File: config.mk
export PLATFORM = ihp-sg13g2
export DESIGN_NAME = if_fetch_queue
export DESIGN_NICKNAME = d
export VERILOG_FILES = /design/src/rtl/if_fetch_queue.sv
export SDC_FILE = /design/constraint.sdc
export NUM_CORES = 1
export LEC_CHECK = 0
export ABC_AREA = 1
export BUFFER_PORTS_ARGS = -buffer_cell sg13g2_buf_2
export CAP_MARGIN = 20
export CELL_PAD_IN_SITES_DETAIL_PLACEMENT = 1
export CELL_PAD_IN_SITES_GLOBAL_PLACEMENT = 1
export CORE_ASPECT_RATIO = 1.2
export CORE_MARGIN = 22
export CORE_UTILIZATION = 40
export CTS_CLUSTER_SIZE = 6
export DETAILED_ROUTE_END_ITERATION = 8
export PLACE_DENSITY = 0.68
export RECOVER_POWER = 100
export SLEW_MARGIN = 10
export SYNTH_ARGS = -nofsm -noshare
export SYNTH_HDL_FRONTEND = slang
export SYNTH_SLANG_ARGS = --single-unit
export TNS_END_PERCENT = 1
File: constraint.sdc
create_clock -name clk -period 2.2 [get_ports clk]
set_input_delay 0 -clock clk [delete_from_list [all_inputs] [get_ports clk]]
set_output_delay 0 -clock clk [all_outputs]
set_load 0.05 [all_outputs]
File: src/rtl/if_fetch_queue.sv
// if_fetch_queue: decoupled instruction-fetch unit.
// Owns the fetch PC, issues one I-Cache read at a time, buffers returned
// instructions in a DEPTH-entry FIFO and hands the head to IF/ID through a
// valid/ready handshake. A redirect flushes the queue and, if a request is
// still outstanding, discards its response before fetching at the target.
// Optional feature macro: IF_MISS_CNT_EN (adds miss_cnt_o, a saturating
// count of responses returned with icache_hit=0).
module if_fetch_queue #(
    parameter int                ADDR_W   = 64,
    parameter int                IDX_W    = 12,
    parameter int                DEPTH    = 4,
    parameter logic [ADDR_W-1:0] RESET_PC = '0,
    parameter logic [31:0]       NOP_INST = 32'h0000_0013
) (
    input  logic              clk,
    input  logic              rst,
    input  logic              redirect_valid_i,
    input  logic [ADDR_W-1:0] redirect_addr_i,
    output logic [IDX_W-1:0]  icache_req_addr,
    output logic              icache_req_valid,
    output logic              icache_req_rw,
    input  logic [31:0]       icache_data_read,
    input  logic              icache_ready,
    input  logic              icache_hit,
    output logic              inst_valid_o,
    output logic [ADDR_W-1:0] inst_addr_o,
    output logic [31:0]       inst_o,
    input  logic              inst_ready_i,
    output logic              hold_flag_if_o
`ifdef IF_MISS_CNT_EN
    ,
    output logic [31:0]       miss_cnt_o
`endif
);

    localparam int PTR_W = (DEPTH > 1) ? $clog2(DEPTH) : 1;
    localparam int CNT_W = PTR_W + 1;
    localparam logic [CNT_W-1:0] FULL_CNT = CNT_W'(DEPTH);

    typedef enum logic [1:0] {
        S_FETCH = 2'd0,
        S_FULL  = 2'd1,
        S_DROP  = 2'd2
    } state_t;

    state_t             state_q, state_d;
    logic [ADDR_W-1:0]  pc_q, pc_d;
    logic [CNT_W-1:0]   count_q, count_d;
    logic [PTR_W-1:0]   head_q, head_d;
    logic [PTR_W-1:0]   tail_q, tail_d;
    logic [IDX_W-1:0]   drop_addr_q, drop_addr_d;
    logic               req_valid_q, req_valid_d;
    logic [IDX_W-1:0]   req_addr_q, req_addr_d;

    logic [ADDR_W-1:0]  addr_mem_q [DEPTH];
    logic [31:0]        inst_mem_q [DEPTH];

    logic               push;
    logic               pop;
    logic               not_empty;

    assign not_empty = (count_q != '0);

    // Next-state: redirect first, then per-state push/pop bookkeeping.
    always_comb begin
        state_d     = state_q;
        pc_d        = pc_q;
        count_d     = count_q;
        head_d      = head_q;
        tail_d      = tail_q;
        drop_addr_d = drop_addr_q;
        push        = 1'b0;
        pop         = 1'b0;

        if (redirect_valid_i) begin
            // Flush; the head is not consumed and any response is dropped.
            count_d = '0;
            head_d  = '0;
            tail_d  = '0;
            pc_d    = redirect_addr_i & ~ADDR_W'(3);
            case (state_q)
                S_FETCH: begin
                    if (icache_ready) begin
                        state_d = S_FETCH;
                    end else begin
                        state_d     = S_DROP;
                        drop_addr_d = pc_q[IDX_W+1:2];
                    end
                end
                S_FULL:  state_d = S_FETCH;
                // A stale response landing with the new redirect still
                // completes the drop, otherwise we would wait forever.
                S_DROP:  state_d = icache_ready ? S_FETCH : S_DROP;
                default: state_d = S_FETCH;
            endcase
        end else begin
            pop = not_empty & inst_ready_i;
            case (state_q)
                S_FETCH: push = icache_ready;
                S_FULL:  if (pop) state_d = S_FETCH;
                S_DROP:  if (icache_ready) state_d = S_FETCH;
                default: state_d = S_FETCH;
            endcase
            if (pop) begin
                head_d = head_q + PTR_W'(1);
            end
            if (push) begin
                tail_d = tail_q + PTR_W'(1);
                pc_d   = pc_q + ADDR_W'(4);
            end
            count_d = count_q + CNT_W'(push) - CNT_W'(pop);
            if (state_q == S_FETCH && count_d == FULL_CNT) begin
                state_d = S_FULL;
            end
        end

        // Request outputs are registered from the next-state values.
        req_valid_d = (state_d != S_FULL);
        req_addr_d  = (state_d == S_DROP) ? drop_addr_d : pc_d[IDX_W+1:2];
    end

    // Control state registers with synchronous reset.
    always_ff @(posedge clk) begin
        if (rst) begin
            state_q     <= S_FETCH;
            pc_q        <= RESET_PC;
            count_q     <= '0;
            head_q      <= '0;
            tail_q      <= '0;
            drop_addr_q <= '0;
            req_valid_q <= 1'b1;
            req_addr_q  <= RESET_PC[IDX_W+1:2];
        end else begin
            state_q     <= state_d;
            pc_q        <= pc_d;
            count_q     <= count_d;
            head_q      <= head_d;
            tail_q      <= tail_d;
            drop_addr_q <= drop_addr_d;
            req_valid_q <= req_valid_d;
            req_addr_q  <= req_addr_d;
        end
    end

    // FIFO storage; contents are qualified by count so no reset is needed.
    always_ff @(posedge clk) begin
        if (!rst && push) begin
            addr_mem_q[tail_q] <= pc_q;
            inst_mem_q[tail_q] <= icache_data_read;
        end
    end

    assign icache_req_valid = req_valid_q;
    assign icache_req_addr  = req_addr_q;
    assign icache_req_rw    = 1'b0;

    assign inst_valid_o   = not_empty;
    assign inst_addr_o    = not_empty ? addr_mem_q[head_q] : '0;
    assign inst_o         = not_empty ? inst_mem_q[head_q] : NOP_INST;
    assign hold_flag_if_o = ~not_empty & ~rst;

`ifdef IF_MISS_CNT_EN
    logic [31:0] miss_cnt_q, miss_cnt_d;

    // Count miss responses seen while a request is outstanding; saturating.
    always_comb begin
        miss_cnt_d = miss_cnt_q;
        if (state_q != S_FULL && icache_ready && !icache_hit && miss_cnt_q != 32'hFFFF_FFFF) begin
            miss_cnt_d = miss_cnt_q + 32'd1;
        end
    end

    // Miss counter register.
    always_ff @(posedge clk) begin
        if (rst) begin
            miss_cnt_q <= '0;
        end else begin
            miss_cnt_q <= miss_cnt_d;
        end
    end

    assign miss_cnt_o = miss_cnt_q;
`else
    // Hit status only feeds the miss counter.
    logic unused_hit;
    assign unused_hit = icache_hit;
`endif

endmodule
File: ihp-sg13g2_excerpts/config.mk
# Excerpt of ihp-sg13g2/config.mk
# A value set with ?= is a default, which the design's own settings replace.
export DONT_USE_CELLS += \
sg13g2_lgcp_1 \
sg13g2_sighold \
sg13g2_slgcp_1 \
sg13g2_dfrbp_2
export IO_PLACER_V ?= Metal2
export IO_PLACER_H ?= Metal3
export CORE_MARGIN ?= 17.5
export PLACE_DENSITY ?= 0.65
export MIN_ROUTING_LAYER    ?= Metal2
export MAX_ROUTING_LAYER    ?= Metal5
File: ihp-sg13g2_excerpts/tech.lef
# Excerpt of ihp-sg13g2/lef/sg13g2_tech.lef
LAYER Metal2
  TYPE ROUTING ;
  DIRECTION VERTICAL ;
  PITCH 0.48 ;
  WIDTH 0.20 ;
END Metal2
LAYER Metal3
  TYPE ROUTING ;
  DIRECTION HORIZONTAL ;
  PITCH 0.42 ;
  WIDTH 0.20 ;
END Metal3
LAYER Metal4
  TYPE ROUTING ;
  DIRECTION VERTICAL ;
  PITCH 0.48 ;
  WIDTH 0.20 ;
END Metal4
LAYER Metal5
  TYPE ROUTING ;
  DIRECTION HORIZONTAL ;
  PITCH 0.42 ;
  WIDTH 0.20 ;
END Metal5
# Excerpt of ihp-sg13g2/lef/sg13g2_stdcell.lef
SITE CoreSite
  CLASS CORE ;
  SIZE 0.48 BY 3.78 ;
END CoreSite
File: ihp-sg13g2_excerpts/setRC.tcl
# Excerpt of ihp-sg13g2/setRC.tcl
# kohm/um and pF/um, for estimates until the routed wires are extracted.
set_layer_rc -layer Metal2 -resistance 2.53519E-03 -capacitance 1.69121E-04
set_layer_rc -layer Metal3 -resistance 1.54329E-03 -capacitance 1.82832E-04
set_layer_rc -layer Metal4 -resistance 6.31424E-04 -capacitance 1.66454E-04
set_layer_rc -layer Metal5 -resistance 6.84051E-04 -capacitance 8.57431E-05
set_wire_rc -signal -resistance 2.07259E-03 -capacitance 1.73072E-04
set_wire_rc -clock -resistance 2.48603E-03 -capacitance 1.44812E-04
File: ihp-sg13g2_excerpts/cells.lib
/* An excerpt, not the whole library; the values are those that the flow read. It holds, for a
   selection of cell families, the type with the most total area after synthesis (run 1). It also
   covers part of the worst setup path after layout (run 1). Delay tables are given for some arcs of
   that path. Everything else is left out. */
/* ihp-sg13g2/lib/sg13g2_stdcell_typ_1p20V_25C.lib */
library (sg13g2_stdcell_typ_1p20V_25C) {
  delay_model : table_lookup;
  capacitive_load_unit (1,pf);
  leakage_power_unit : "1pW";
  time_unit : "1ns";
  voltage_unit : "1V";
  nom_temperature : 25;
  nom_voltage : 1.2;
  operating_conditions (sg13g2_stdcell_typ_1p20V_25C) {
    process : 1;
    temperature : 25;
    voltage : 1.2;
  }
  lu_table_template (TIMING_DELAY_7x7ds1) {
    variable_1 : input_net_transition;
    variable_2 : total_output_net_capacitance;
  }
  cell (sg13g2_a21oi_1) {
    area : 9.072;
    cell_leakage_power : 114.477;
    pin (Y) {
      direction : "output";
      function : "!((A1*A2)+B1)";
      max_capacitance : 0.3;
    }
    pin (A1) {
      direction : "input";
      capacitance : 0.00301392;
    }
    pin (A2) {
      direction : "input";
      capacitance : 0.00304949;
    }
    pin (B1) {
      direction : "input";
      capacitance : 0.00287829;
    }
  }
  cell (sg13g2_buf_1) {
    area : 7.2576;
    cell_leakage_power : 110.317;
    pin (X) {
      direction : "output";
      function : "A";
      max_capacitance : 0.3;
    }
    pin (A) {
      direction : "input";
      capacitance : 0.00226339;
    }
  }
  cell (sg13g2_dfrbpq_1) {
    area : 48.9888;
    cell_leakage_power : 510.516;
    pin (Q) {
      direction : "output";
      function : "IQ";
      max_capacitance : 0.3;
    }
    pin (CLK) {
      direction : "input";
      capacitance : 0.00276968;
    }
    pin (D) {
      direction : "input";
      capacitance : 0.00141962;
    }
    pin (RESET_B) {
      direction : "input";
      capacitance : 0.00508666;
    }
    ff (IQ,IQN) {
      clear : "RESET_B'";
      clocked_on : "CLK";
      next_state : "D";
    }
  }
  cell (sg13g2_nand2_1) {
    area : 7.2576;
    cell_leakage_power : 81.2456;
    pin (Y) {
      direction : "output";
      function : "!(A*B)";
      max_capacitance : 0.3;
    }
    pin (A) {
      direction : "input";
      capacitance : 0.00288593;
    }
    pin (B) {
      direction : "input";
      capacitance : 0.00297812;
    }
  }
  cell (sg13g2_nand2b_2) {
    area : 14.5152;
    pin (Y) {
      direction : "output";
      function : "!(!A_N*B)";
      max_capacitance : 0.6;
      timing () {
        related_pin : "B";
        timing_sense : negative_unate;
        timing_type : combinational;
        cell_fall (TIMING_DELAY_7x7ds1) {
          index_1 ("0.0186, 0.0966, 0.174, 0.3294, 0.6408, 1.263, 2.5074");
          index_2 ("0.001, 0.0468, 0.078, 0.1296, 0.216, 0.36, 0.6");
          values ( \
            "0.0274965, 0.129096, 0.195818, 0.305778, 0.489816, 0.795967, 1.30659", \
            "0.0485484, 0.170376, 0.237851, 0.348011, 0.532262, 0.838785, 1.34963", \
            "0.0602434, 0.206255, 0.277839, 0.389677, 0.573805, 0.880281, 1.39175", \
            "0.0761152, 0.262702, 0.346226, 0.467526, 0.655995, 0.963397, 1.47363", \
            "0.099079, 0.347005, 0.453088, 0.598841, 0.810331, 1.13004, 1.64208", \
            "0.131598, 0.468002, 0.607383, 0.796731, 1.05601, 1.42521, 1.97253", \
            "0.178514, 0.631787, 0.824381, 1.07649, 1.41881, 1.88333, 2.53376" \
          );
        }
      }
    }
    pin (A_N) {
      direction : "input";
      capacitance : 0.00219968;
    }
    pin (B) {
      direction : "input";
      capacitance : 0.00561566;
    }
  }
  cell (sg13g2_nor3_2) {
    area : 16.3296;
    pin (Y) {
      direction : "output";
      function : "!(A+B+C)";
      max_capacitance : 0.6;
      timing () {
        related_pin : "B";
        timing_sense : negative_unate;
        timing_type : combinational;
        cell_rise (TIMING_DELAY_7x7ds1) {
          index_1 ("0.0186, 0.0966, 0.174, 0.3294, 0.6408, 1.263, 2.5074");
          index_2 ("0.001, 0.0468, 0.078, 0.1296, 0.216, 0.36, 0.6");
          values ( \
            "0.0646975, 0.269395, 0.406645, 0.633352, 1.01275, 1.64505, 2.69874", \
            "0.0892436, 0.298488, 0.43628, 0.663492, 1.04352, 1.67575, 2.72967", \
            "0.103805, 0.324675, 0.46273, 0.689967, 1.07028, 1.70316, 2.75697", \
            "0.121817, 0.374676, 0.516109, 0.744561, 1.12484, 1.75806, 2.81241", \
            "0.144463, 0.459076, 0.61494, 0.853322, 1.23753, 1.87139, 2.92623", \
            "0.178861, 0.584793, 0.771326, 1.04058, 1.44919, 2.09473, 3.1501", \
            "0.233236, 0.762208, 1.00207, 1.33103, 1.8054, 2.50736, 3.5984" \
          );
        }
      }
    }
    pin (A) {
      direction : "input";
      capacitance : 0.00575969;
    }
    pin (B) {
      direction : "input";
      capacitance : 0.0057518;
    }
    pin (C) {
      direction : "input";
      capacitance : 0.00557185;
    }
  }
  cell (sg13g2_o21ai_1) {
    area : 9.072;
    cell_leakage_power : 126.64;
    pin (Y) {
      direction : "output";
      function : "!((A1+A2)*B1)";
      max_capacitance : 0.3;
    }
    pin (A1) {
      direction : "input";
      capacitance : 0.00337155;
    }
    pin (A2) {
      direction : "input";
      capacitance : 0.0033406;
    }
    pin (B1) {
      direction : "input";
      capacitance : 0.00320963;
    }
  }
}
## Yosys cells after proc, flatten, opt, wreduce, memory -nomap -nowiden

Memory sizes are Yosys's and may differ from the RTL's. A register that Yosys moved wholly into a read port is not among the register bits.
Index checks and enable logic that the tools add are counted.

- Add/subtract/negate cells: 5
- Eq/ne operators: 5
- Multiplexer cells: 24
- Bitwise logic cells: 4
- Reductions and logical operators: 8

Operator list:

| kind | count |
|---|---|
| $mux W64 | 3 |
| $add A64 B3 Y64 const B | 1 |
| $mux W12 | 4 |
| $mux W32 | 1 |
| $mux W2 | 10 |
| $pmux W2 S3 | 1 |
| $mux W1 | 5 |
| $add A2 B1 Y2 const B | 2 |
| $eq A2 B2 Y1 const B | 2 |
| $reduce_or A2 Y1 | 2 |
| $add A3 B1 Y3 | 1 |
| $eq A3 B3 Y1 const B | 1 |
| $reduce_bool A3 Y1 | 1 |
| $sub A3 B1 Y3 | 1 |
| $and A1 B1 Y1 | 2 |
| $eq A2 B1 Y1 const B | 1 |
| $logic_and A1 B1 Y1 | 2 |
| $logic_not A2 Y1 | 1 |
| $ne A2 B1 Y1 const B | 1 |
| $not A1 Y1 | 2 |
| $reduce_bool A2 Y1 | 1 |
| $logic_not A1 Y1 | 1 |

- Bits in registers: 98
- Memory bits (writable): 384
- Output and inout port bits: 112
- Logic and storage cells: 58
- Memories: 2

Memories:

| memory | depth | bits a word | read ports | clocked after Yosys merged registers in | write ports | line | text |
|---|---|---|---|---|---|---|---|
| addr_mem_q | 4 | 64 | 1 | 1 | 1 | 55 | `logic [ADDR_W-1:0] addr_mem_q [DEPTH];` |
| inst_mem_q | 4 | 32 | 1 | 1 | 1 | 56 | `logic [31:0] inst_mem_q [DEPTH];` |

## Depth between registers and ports, before layout

Gate-level depths: netlist (run 1).

- Word-level depth: 11
- Gate-level depth with buffers: 18

## Worst setup path after synthesis (run 1)

OpenSTA, ideal clock, no wires.

- Path type: flip-flop to flip-flop
- From: register pc_q[5]
- To: register pc_q[57]
- Arrival time: 1.632 ns
- Required time: 2.075 ns
- Slack: 0.444 ns
- Cell stages (with the launch flop): 18
- Buffers on the path: 1
- Clock period less this slack: 1.756 ns
- Cells stage by stage: dfrbpq_1 > buf_8 > nand2_2 > nor2_2 > nand2_2 > nor3_2 > nand2_2 > nor4_2 > nand2_2 > nor2_2 > nand2_2 > nor3_2 > nand2_2 > nor2_2 > inv_2 > o21ai_1 > nand2_2 > a21oi_2

- Word-level cells in the longest chain between the ends: 3

RTL lines:

| element | line | text |
|---|---|---|
| start: declaration | 47 | `logic [ADDR_W-1:0] pc_q, pc_d;` |
| start signal: assignment | 135 | `pc_q <= pc_d;` |
| $add A64 B3 Y64 | 109 | `pc_d = pc_q + ADDR_W'(4);` |
| $mux W64 | 107 | `if (push) begin` |
| $mux W64 | 75 | `if (redirect_valid_i) begin` |

No other way between the ends. The select of a mux whose other input is x is not followed.
A chain may end at the register's enable or synchronous reset.

## Final worst setup path (run 1)

- From: register pc_q[13]
- To: register pc_q[57]

Same word-level chain as after synthesis.

## Cells and area after synthesis (run 1), for the excerpt's cell types

Instances and area:

| cell type | count | total area (µm²) |
|---|---|---|
| dfrbpq_1 | 474 | 23220.7 |
| o21ai_1 | 503 | 4563.2 |
| nand2_1 | 441 | 3200.6 |
| a21oi_1 | 280 | 2540.2 |
| buf_1 | 222 | 1611.2 |
| nor3_2 | 6 | 98.0 |
| nand2b_2 | 2 | 29.0 |
| other types (25) | 805 | 6674.8 |
| total | 2733 | 41937.6 |

## Cell delays on the worst setup path of the routed design (run 1)

With extracted wires. A load is pins plus wire; the timer also models wire resistance, so a delay can differ from the table's value at that load.

- Path type: flip-flop to flip-flop
- Clock arrival at the launching flip-flop: 0.3337 ns

Arcs:

| cell type | timing arc | transitions | wire delay to the input (ns) | input slew (ns) | fanout | load (pF) | arc delay (ns) |
|---|---|---|---|---|---|---|---|
| dfrbpq_1 | CLK to Q | rise to rise | 0.0000 | 0.0221 | 4 | 0.0146 | 0.1976 |
| nand2_1 | A to Y | rise to fall | 0.0000 | 0.0677 | 1 | 0.0078 | 0.0764 |
| nor2_2 | B to Y | fall to rise | 0.0001 | 0.0616 | 2 | 0.0267 | 0.1274 |
| nand2b_2 | B to Y | rise to fall | 0.0008 | 0.1265 | 2 | 0.0116 | 0.0834 |
| nor3_2 | B to Y | fall to rise | 0.0001 | 0.0622 | 3 | 0.0234 | 0.1797 |
| nand2_2 | A to Y | rise to fall | 0.0007 | 0.1789 | 4 | 0.0192 | 0.1190 |
| nor4_2 | C to Y | fall to rise | 0.0002 | 0.0918 | 1 | 0.0140 | 0.1923 |
| nand2_2 | A to Y | rise to fall | 0.0003 | 0.1755 | 3 | 0.0121 | 0.0958 |
| nor2_2 | B to Y | fall to rise | 0.0001 | 0.0705 | 3 | 0.0152 | 0.0935 |
| nand2_2 | A to Y | rise to fall | 0.0002 | 0.1005 | 3 | 0.0199 | 0.0996 |
| nor3_2 | C to Y | fall to rise | 0.0003 | 0.0804 | 2 | 0.0105 | 0.1088 |
| nand2_2 | A to Y | rise to fall | 0.0001 | 0.1070 | 4 | 0.0212 | 0.1052 |
| nor2_2 | A to Y | fall to rise | 0.0001 | 0.1001 | 5 | 0.0352 | 0.1725 |
| inv_2 | A to Y | rise to fall | 0.0008 | 0.1643 | 1 | 0.0041 | 0.0489 |
| o21ai_1 | A2 to Y | fall to rise | 0.0000 | 0.0348 | 1 | 0.0079 | 0.1133 |
| nand2_2 | A to Y | rise to fall | 0.0001 | 0.1126 | 1 | 0.0070 | 0.0676 |
| a21oi_2 | A1 to Y | fall to rise | 0.0000 | 0.0483 | 1 | 0.0028 | 0.0575 |

- Arrival time: 2.2761 ns
- Required time: 2.4104 ns
- Slack: 0.1343 ns

==> results of run 1 <==
[flip-flops by register name (all words and copies together), names as in the netlist, named ones only]
signal,count
icache_req_addr,12
icache_req_valid,1
count_q,3
state_q,2
addr_mem_q,248
inst_mem_q,128
head_q,2
tail_q,2
pc_q,62
drop_addr_q,12
[metrics by stage]
step           setup TNS, ps  setup slack [ps]
2_1_floorplan              0               444
3_3_place_gp               0              98.0
3_5_place_dp               0              53.8
4_1_cts                    0              20.7
5_1_grt                -87.7             -53.4
6_report                   0               134
[layout make-up]
class | instances | area (µm²)
Clock buffer | 97 | 4400
Fill cell | 7058 | 49800
Inverter | 239 | 1310
Multi-Input combinational cell | 1788 | 15700
Sequential cell | 474 | 23200
Tie cell | 477 | 3460
Timing Repair Buffer | 623 | 5900
[per-layer routing]
metal / track usage / part of all wire / up-vias
Metal4: 0.00119 / 0.013 / 0
Metal5: 0 / 0 / -
Metal2: 0.242 / 0.54 / 9527
Metal3: 0.162 / 0.45 / 216
Metal1: - / - / 10889
[worst max path at each step]
| stage | to | slack [ps] | cells after the start |
|---|---|---|---|
| 3_3_place_gp | pc_q[61] | 100 | 14 |
| 2_1_floorplan | pc_q[57] | 440 | 17 |
| 5_1_grt | pc_q[61] | -50 | 14 |
| 3_5_place_dp | pc_q[61] | 50 | 14 |
| 4_1_cts | pc_q[58] | 20 | 13 |
| 6_report | pc_q[57] | 130 | 16 |
[Yosys cell counts, drive strengths merged]
| master | count | area [µm²] |
|---|---|---|
| a21o | 7 | 88.9 |
| nand2 | 453 | 3330 |
| a22oi | 59 | 640 |
| nand3 | 132 | 1200 |
| buf | 230 | 1740 |
| o21ai | 503 | 4560 |
| and3 | 3 | 38.1 |
| nand2b | 193 | 1760 |
| a221oi | 2 | 29.0 |
| tielo | 1 | 7.26 |
| dfrbpq | 474 | 23200 |
| xor2 | 3 | 43.5 |
| nor4 | 4 | 54.4 |
| and2 | 3 | 27.2 |
| xnor2 | 9 | 131 |
| tiehi | 1 | 7.26 |
| a21oi | 281 | 2550 |
| nor3 | 27 | 288 |
| inv | 239 | 1310 |
| nand4 | 13 | 142 |
| nand3b | 8 | 102 |
| nor2 | 88 | 660 |
[worst register-to-register path: stages (launching register included)]
cell and delay, ps:
dfrbpq_1 200, nand2_1 80, nor2_2 130, nand2b_2 80, nor3_2 180, nand2_2 120
nor4_2 190, nand2_2 100, nor2_2 90, nand2_2 100, nor3_2 110, nand2_2 110
nor2_2 170, inv_2 50, o21ai_1 110, nand2_2 70, a21oi_2 60
[kinds of logic (layout without fill, tap and decap cells)]
logic type      after synthesis  after routing  synth area share
flops                       474            474             0.554
xor+xnor                     12             12           0.00415
simple gates                924            924             0.181
compound gates              852            852             0.188
buf+inv                     469            959            0.0727
other cells                   2            477          0.000346
[repair_timing]
| action | 4_1_cts | 5_1_grt |
|---|---|---|
| endpoints found under the hold margin | 205 | 0 |
| setup buffers | 0 | 9 |
| gates resized for setup | 0 | 10 |
| endpoints found under the setup margin | 0 | 13 |
| hold buffers | 101 | 0 |
[power by group]
group	internal [mW]	switching, mW
registers	12.6	0.223
logic	0.711	1.21
clock network	6.39	2.95
total	19.7	4.38
==> reports/results.ini, run 1 <==
[worst_setup_path]
cp-startpoint=pc_q[13]
worst_r2r_startpoint=pc_q[13]
path_class=flop to flop
crit_top_cell=nand2_2
path_buf_inv=1
critPathArrivalTime_ps=2280
reg2reg_depth=16
crit_required_ps=2410
path_delay_family=simple AND/OR/NAND/NOR gates
startpoint_type=flop
r2r_end=pc_q[57]
critPathMaxFanout=5
endpoint_kind=flop
cp_cell_sequence=nand2_1 -> nor2_2 -> nand2b_2 -> nor3_2 -> nand2_2 -> nor4_2 -> nand2_2 -> nor2_2 -> nand2_2 -> nor3_2 -> nand2_2 -> nor2_2 -> inv_2 -> o21ai_1 -> nand2_2 -> a21oi_2
regToRegSetupSlack_ps=130
cpPeakStageDelay_ps=200
slowest_stage=dfrbpq_1

[detailed_routing]
wl_metal4_um=1380
drt_iter0_drc=789
wl_per_cell_um=28.0
vias=20632
drc=0
final_antenna_net_count=0
vias_per_cell=5.58
drtPass1Iterations=5
routedLengthmetal2_um=56000
dr_wl_metal3_um=46100
totalWireLength_um=103000

[finish]
finalNonFillerCells=3698
fin_util=0.520
layout_common_cells=o21ai_1, tiehi, dfrbpq_1, nand2_1, buf_1
diodes=0
post-route-cell-area_um2=54000
final_common_cell=o21ai_1
area_delta_synth_final_pct=28.7
layout.nets=3801
drive_above_1_share=0.0955

[power]
ir_worst_vdd_mv=15.1
powerDensity_nw_per_um2=445
power.total_mw=24.1
p_leak_nw=3090

[yosys]
syn-cell-area_um2=41900
ys_ff_latch=474
synth_cell_types=32
ys_seq_area_frac=0.554
yosys_warnings=1
syn_avg_cell_area_um2=15.3
synthCells=2733

[clock_network]
clock-root-buffer=buf_16
cts_buffer_depth=3
cts_made_buffers=96
clock-sinks=474
cts_tree=built
cts_htree_levels=4
clock_latency_ps=340
clkTransAtPathRegs_ps=20

[timing]
period_minus_slack_ps=2070
fanout_violations=1
timing.slew.headroom=0.862
worst_hold_slack_ps=78.6
finalCritPeriodShare=0.939
finalHoldViolCount=0
drv_slew=0
max_freq_mhz=484
finalSetupViolCount=0
worstMarginPinSlew_ps=345
fin_skew_ps=8.99

[placed_design]
dp_hpwl_um=79100
placed_cells=3491
io_buffers=207
place.gp.congestion=0.532
place_area_um2=47900

[grt]
grt_pass1_wl_um=158000
antenna_found_initial=0
grt_max_degree=17
grt_usage=0.0992
grt_remaining_overflow=0
grt_pass1_vias=22098

[floorplanning]
dieArea_um2=135000
io_pins=214
num_rows=93
core_um2=104000
tap_cells=0
start_util=0.404
die_x_um=340
die_h_um=399

[hold_path]
hp-start=redirect_valid_i
hold_depth=5
min_path_type=primary input to flop
worstHoldEndpoint=icache_req_valid

[run_status]
outcome=finished, violations left
violations=max-fanout violations

[run]
drv_cap=0

No activity file was read; power rests on OpenSTA's default activity.
==> inputs of run 2 (changes only) <==
- CORE_UTILIZATION: 40 -> 35
- PLACE_DENSITY: 0.68 -> 0.6
==> reports/results.ini, run 2 (same netlist as run 1, synthesis figures left out) <==
[finish]
layout.nets=3792
area_delta_synth_final_pct=28.3
filler_cell_count=8343
layout_common_cells=o21ai_1, dfrbpq_1, tiehi, nand2_1, buf_1
final_common_cell=o21ai_1
top_regs=addr_mem_q: 248 flops, inst_mem_q: 128 flops, pc_q: 62 flops
post-route-cell-area_um2=53800
multi_input_area_um2=15700
regMostFlops=addr_mem_q
diodes=0
regArea_um2=23200
drive_above_1_share=0.0846
largest_reg_flops=248

[clock_network]
cts_htree_levels=4
clock-sinks=474
cts_buffer_depth=3
clock_latency_ps=350
clkTransAtPathRegs_ps=20
clock-root-buffer=buf_16
cts_tree=built
cts_made_buffers=96

[timing]
fin_skew_ps=20.0
rsz0062_at_grt=true
period_minus_slack_ps=2010
finalHoldViolCount=0
max_freq_mhz=498
worst_hold_slack_ps=66.9
worstMarginPinSlew_ps=586
fanout_violations=1
finalSetupViolCount=0
tns_ps=0
drv_slew=0
timing.slew.headroom=0.766
finalCritPeriodShare=0.913

[placed_design]
place.gp.congestion=0.528
io_buffers=207
place_area_um2=47800
dp_hpwl_um=79400

[hold_path]
min_path_type=primary input to flop
hp-start=redirect_valid_i
worstHoldEndpoint=pc_q[5]
hold_depth=4

[worst_setup_path]
startpoint_type=flop
critPathArrivalTime_ps=2210
critPathMaxFanout=5
r2r_end=pc_q[60]
worst_r2r_startpoint=pc_q[10]
regToRegSetupSlack_ps=190
crit_required_ps=2410
endpoint_kind=flop
path_class=flop to flop
reg2reg_depth=16

[detailed_routing]
wl_per_cell_um=27.6
final_antenna_net_count=0
drt_iter0_drc=673
drtPass1Iterations=4
totalWireLength_um=102000
drc=0
vias=20277
vias_per_cell=5.50

[floorplanning]
io_pins=214
die_x_um=360
tap_cells=0
dieArea_um2=152000
core_um2=119000
start_util=0.351
num_rows=100
die_h_um=423

[power]
p_leak_nw=4070
power.total_mw=24.0
powerDensity_nw_per_um2=447
ir_worst_vdd_mv=11.1

[run]
drv_cap=0

[grt]
grt_remaining_overflow=0
antenna_found_initial=0
grt_pass1_vias=22011
grt_pass1_wl_um=155000
grt_max_degree=17
grt_usage=0.0864

[run_status]
violations=max-fanout violations
outcome=finished, violations left

-- run 2: cell count changes in the layout (fill, tap and decap cells not counted), sizes merged --
cell	before	now
dlygate4sd3	101	97
buf	619	614
-- run 2: area by class of cell --
cell class | instances | area share
clock buffers | 97 | 0.0818
multi-input cells | 1788 | 0.292
tie cells | 477 | 0.0644
inverters | 239 | 0.0243
flip-flops and latches | 474 | 0.432
repair buffers | 614 | 0.106
-- run 2: what timing repair did --
action,in CTS,in global routing
endpoints found under the hold margin,208,0
endpoints found under the setup margin,0,19
setup buffers,0,5
hold buffers,97,0
gates resized for setup,0,8
-- run 2: how the worst max path moves through the flow --
stage	startpoint	endpoint	slack, ps	cells after the start
detailed placement	pc_q[3]	pc_q[61]	80	14
global placement	pc_q[3]	pc_q[61]	100	14
global route	pc_q[36]	pc_q[58]	-40	14
finish	pc_q[10]	pc_q[60]	190	16
floorplan	pc_q[5]	pc_q[57]	440	17
CTS	pc_q[3]	pc_q[61]	50	14
-- run 2: per-layer routing --
| layer | share of wire | wire length (µm) | global-route usage |
|---|---|---|---|
| Metal5 | 0 | 0 | 0 |
| Metal4 | 0.010 | 1020 | 0.000501 |
| Metal3 | 0.46 | 47000 | 0.146 |
| Metal2 | 0.53 | 53900 | 0.205 |
-- run 2: worst max-delay path, cell delays in order, from the launching register on --
cell and delay (ps):
dfrbpq_1 220, nand2_2 70, nor2_2 90, nand2b_2 70
nor3_2 200, buf_1 150, nand3_1 150, nor3_2 210
nand2_2 90, nor2_2 80, nand3_1 110, nor2_1 70
inv_1 60, nor3_2 80, xnor2_1 100, nand2_1 60
a21oi_1 60
-- run 2: through the flow --
step / util / setup slack [ps] / instances
CTS: 0.451 / 52.4 / 3684
finish: 0.451 / 192 / 3689
detailed placement: 0.401 / 76.3 / 3490
global placement: 0.401 / 97.0 / 3490
floorplan: - / 444 / 3208
global route: 0.451 / -35.2 / 3689
-- run 2: report_power, final --
| group | total (mW) | switching [mW] | internal (mW) |
|---|---|---|---|
| clock network | 9.34 | 2.95 | 6.39 |
| logic | 1.90 | 1.20 | 0.701 |
| registers | 12.8 | 0.216 | 12.6 |
==> inputs of run 3 (changes only) <==
- clock period: 2.2 -> 2.49 ns (I/O delays scaled with it)
==> reports/results.ini, run 3 (same netlist as run 1, synthesis figures left out) <==
[detailed_routing]
vias_per_cell=5.52
drc=0
drtPass1Iterations=4
final_antenna_net_count=0
drt_iter0_drc=670
vias=20339
wl_per_cell_um=27.9
totalWireLength_um=103000

[clock_network]
cts_tree=built
cts_made_buffers=96
cts_buffer_depth=3
clock-sinks=474
clkTransAtPathRegs_ps=20
clock_latency_ps=340
cts_htree_levels=4
clock-root-buffer=buf_16

[power]
ir_worst_vdd_mv=12.7
seqPwrFrac=0.532
p_leak_nw=4080
sw_frac_of_total=0.182
internal_power_mw=17.4
power.share.combinational=0.079
powerDensity_nw_per_um2=396
power_switching_mw=3.86
power_frac_clock=0.389

[hold_path]
min_path_type=primary input to flop
hp-start=icache_ready

[finish]
post-route-cell-area_um2=53500
final_common_cell=o21ai_1
regMostFlops=addr_mem_q
finalNonFillerCells=3683
largest_reg_flops=248
layout_common_cells=o21ai_1, dfrbpq_1, tiehi, nand2_1, buf_1
area_delta_synth_final_pct=27.7
layout.nets=3786
diodes=0
top_regs=addr_mem_q: 248 flops, inst_mem_q: 128 flops, pc_q: 62 flops
drive_above_1_share=0.0627

[floorplanning]
dieArea_um2=152000
io_pins=214
tap_cells=0
start_util=0.351
die_h_um=423
die_x_um=360
core_um2=119000
num_rows=100

[grt]
grt_remaining_overflow=0
grt_max_degree=17
grt_pass1_vias=22191
antenna_found_initial=1
grt_usage=0.0877
grt_pass1_wl_um=157000

[placed_design]
dp_hpwl_um=80000
place_area_um2=47800
place.gp.congestion=0.531
placed_cells=3486
io_buffers=207

[timing]
rsz0062_at_grt=false
fanout_violations=1
finalHoldViolCount=0
worstMarginPinSlew_ps=649
drv_slew=0
timing.slew.headroom=0.741
finalSetupViolCount=0
fin_skew_ps=8.76
period_minus_slack_ps=2160
max_freq_mhz=463
finalCritPeriodShare=0.867
tns_ps=0

[worst_setup_path]
worst_r2r_startpoint=pc_q[5]
crit_required_ps=2700
critPathMaxFanout=6
critPathArrivalTime_ps=2370
path_buf_inv=1
crit_top_cell=nand2_1
cp_cell_sequence=nand2_1 -> nor2_2 -> nand2_2 -> nor3_2 -> nand2_2 -> nor2_1 -> nand2_1 -> nor2_1 -> nand2_1 -> inv_1 -> nand4_1 -> nand3b_1 -> o21ai_1 -> nand3_1 -> a21oi_1
path_class=flop to flop
slowest_stage=nor3_2
cpPeakStageDelay_ps=250
cp-startpoint=pc_q[5]
path_delay_family=simple AND/OR/NAND/NOR gates
endpoint_kind=flop
regToRegSetupSlack_ps=330
startpoint_type=flop

[run]
drv_cap=0

[run_status]
violations=max-fanout violations
outcome=finished, violations left

[run 3: layout make-up]
class	instances	area [µm²]
flip-flops and latches	474	23200
inverters	239	1310
tie cells	477	3460
clock buffers	97	4400
repair buffers	608	5510
fillers	8362	65800
multi-input cells	1788	15600
[run 3: path summary, 6_finish.rpt]
| kind | end | cells past startpoint |
|---|---|---|
| worst max-delay path | pc_q[41] | 15 |
| worst min-delay path | icache_req_addr[10] | 3 |
| worst max register to register | pc_q[41] | 15 |
| worst min register to register | addr_mem_q[1][47] | 2 |
[run 3: tightest hold or removal path, cell delays in order]
cell	delay, ps
buf_2	80
nor3_1	160
a22oi_1	110
[run 3: repair_timing]
item	4_1_cts	5_1_grt
resized for setup	0	1
hold endpoints to repair	204	0
setup buffers	0	2
hold buffers	98	0
endpoints found under the setup margin	0	1
[run 3: through the flow]
step | setup slack, ps | utilization | hold slack (ps) | power, mW
2_1_floorplan | 734 | - | 133 | 12.4
3_3_place_gp | 345 | 0.400 | 212 | 12.9
3_5_place_dp | 272 | 0.400 | 221 | 13.0
4_1_cts | 252 | 0.451 | 45.1 | 21.4
5_1_grt | 51.8 | 0.448 | 64.4 | 21.9
6_report | 332 | 0.448 | 89.8 | 21.2
[run 3: per-layer routing]
layer | vias to the layer above | wire length (µm) | track usage
Metal5 | - | 7 | 0
Metal4 | 2 | 939 | 0.000334
Metal3 | 159 | 47000 | 0.147
Metal2 | 9315 | 54800 | 0.210
Metal1 | 10863 | - | -
[run 3: power groups by stage]
stage | clock network (mW) | registers, mW | logic (mW)
CTS | 8.37 | 11.3 | 1.72
global placement | 0 | 11.4 | 1.57
global route | 8.67 | 11.3 | 1.88
finish | 8.26 | 11.3 | 1.67
floorplan | 0 | 11.3 | 1.10
detailed placement | 0 | 11.4 | 1.61
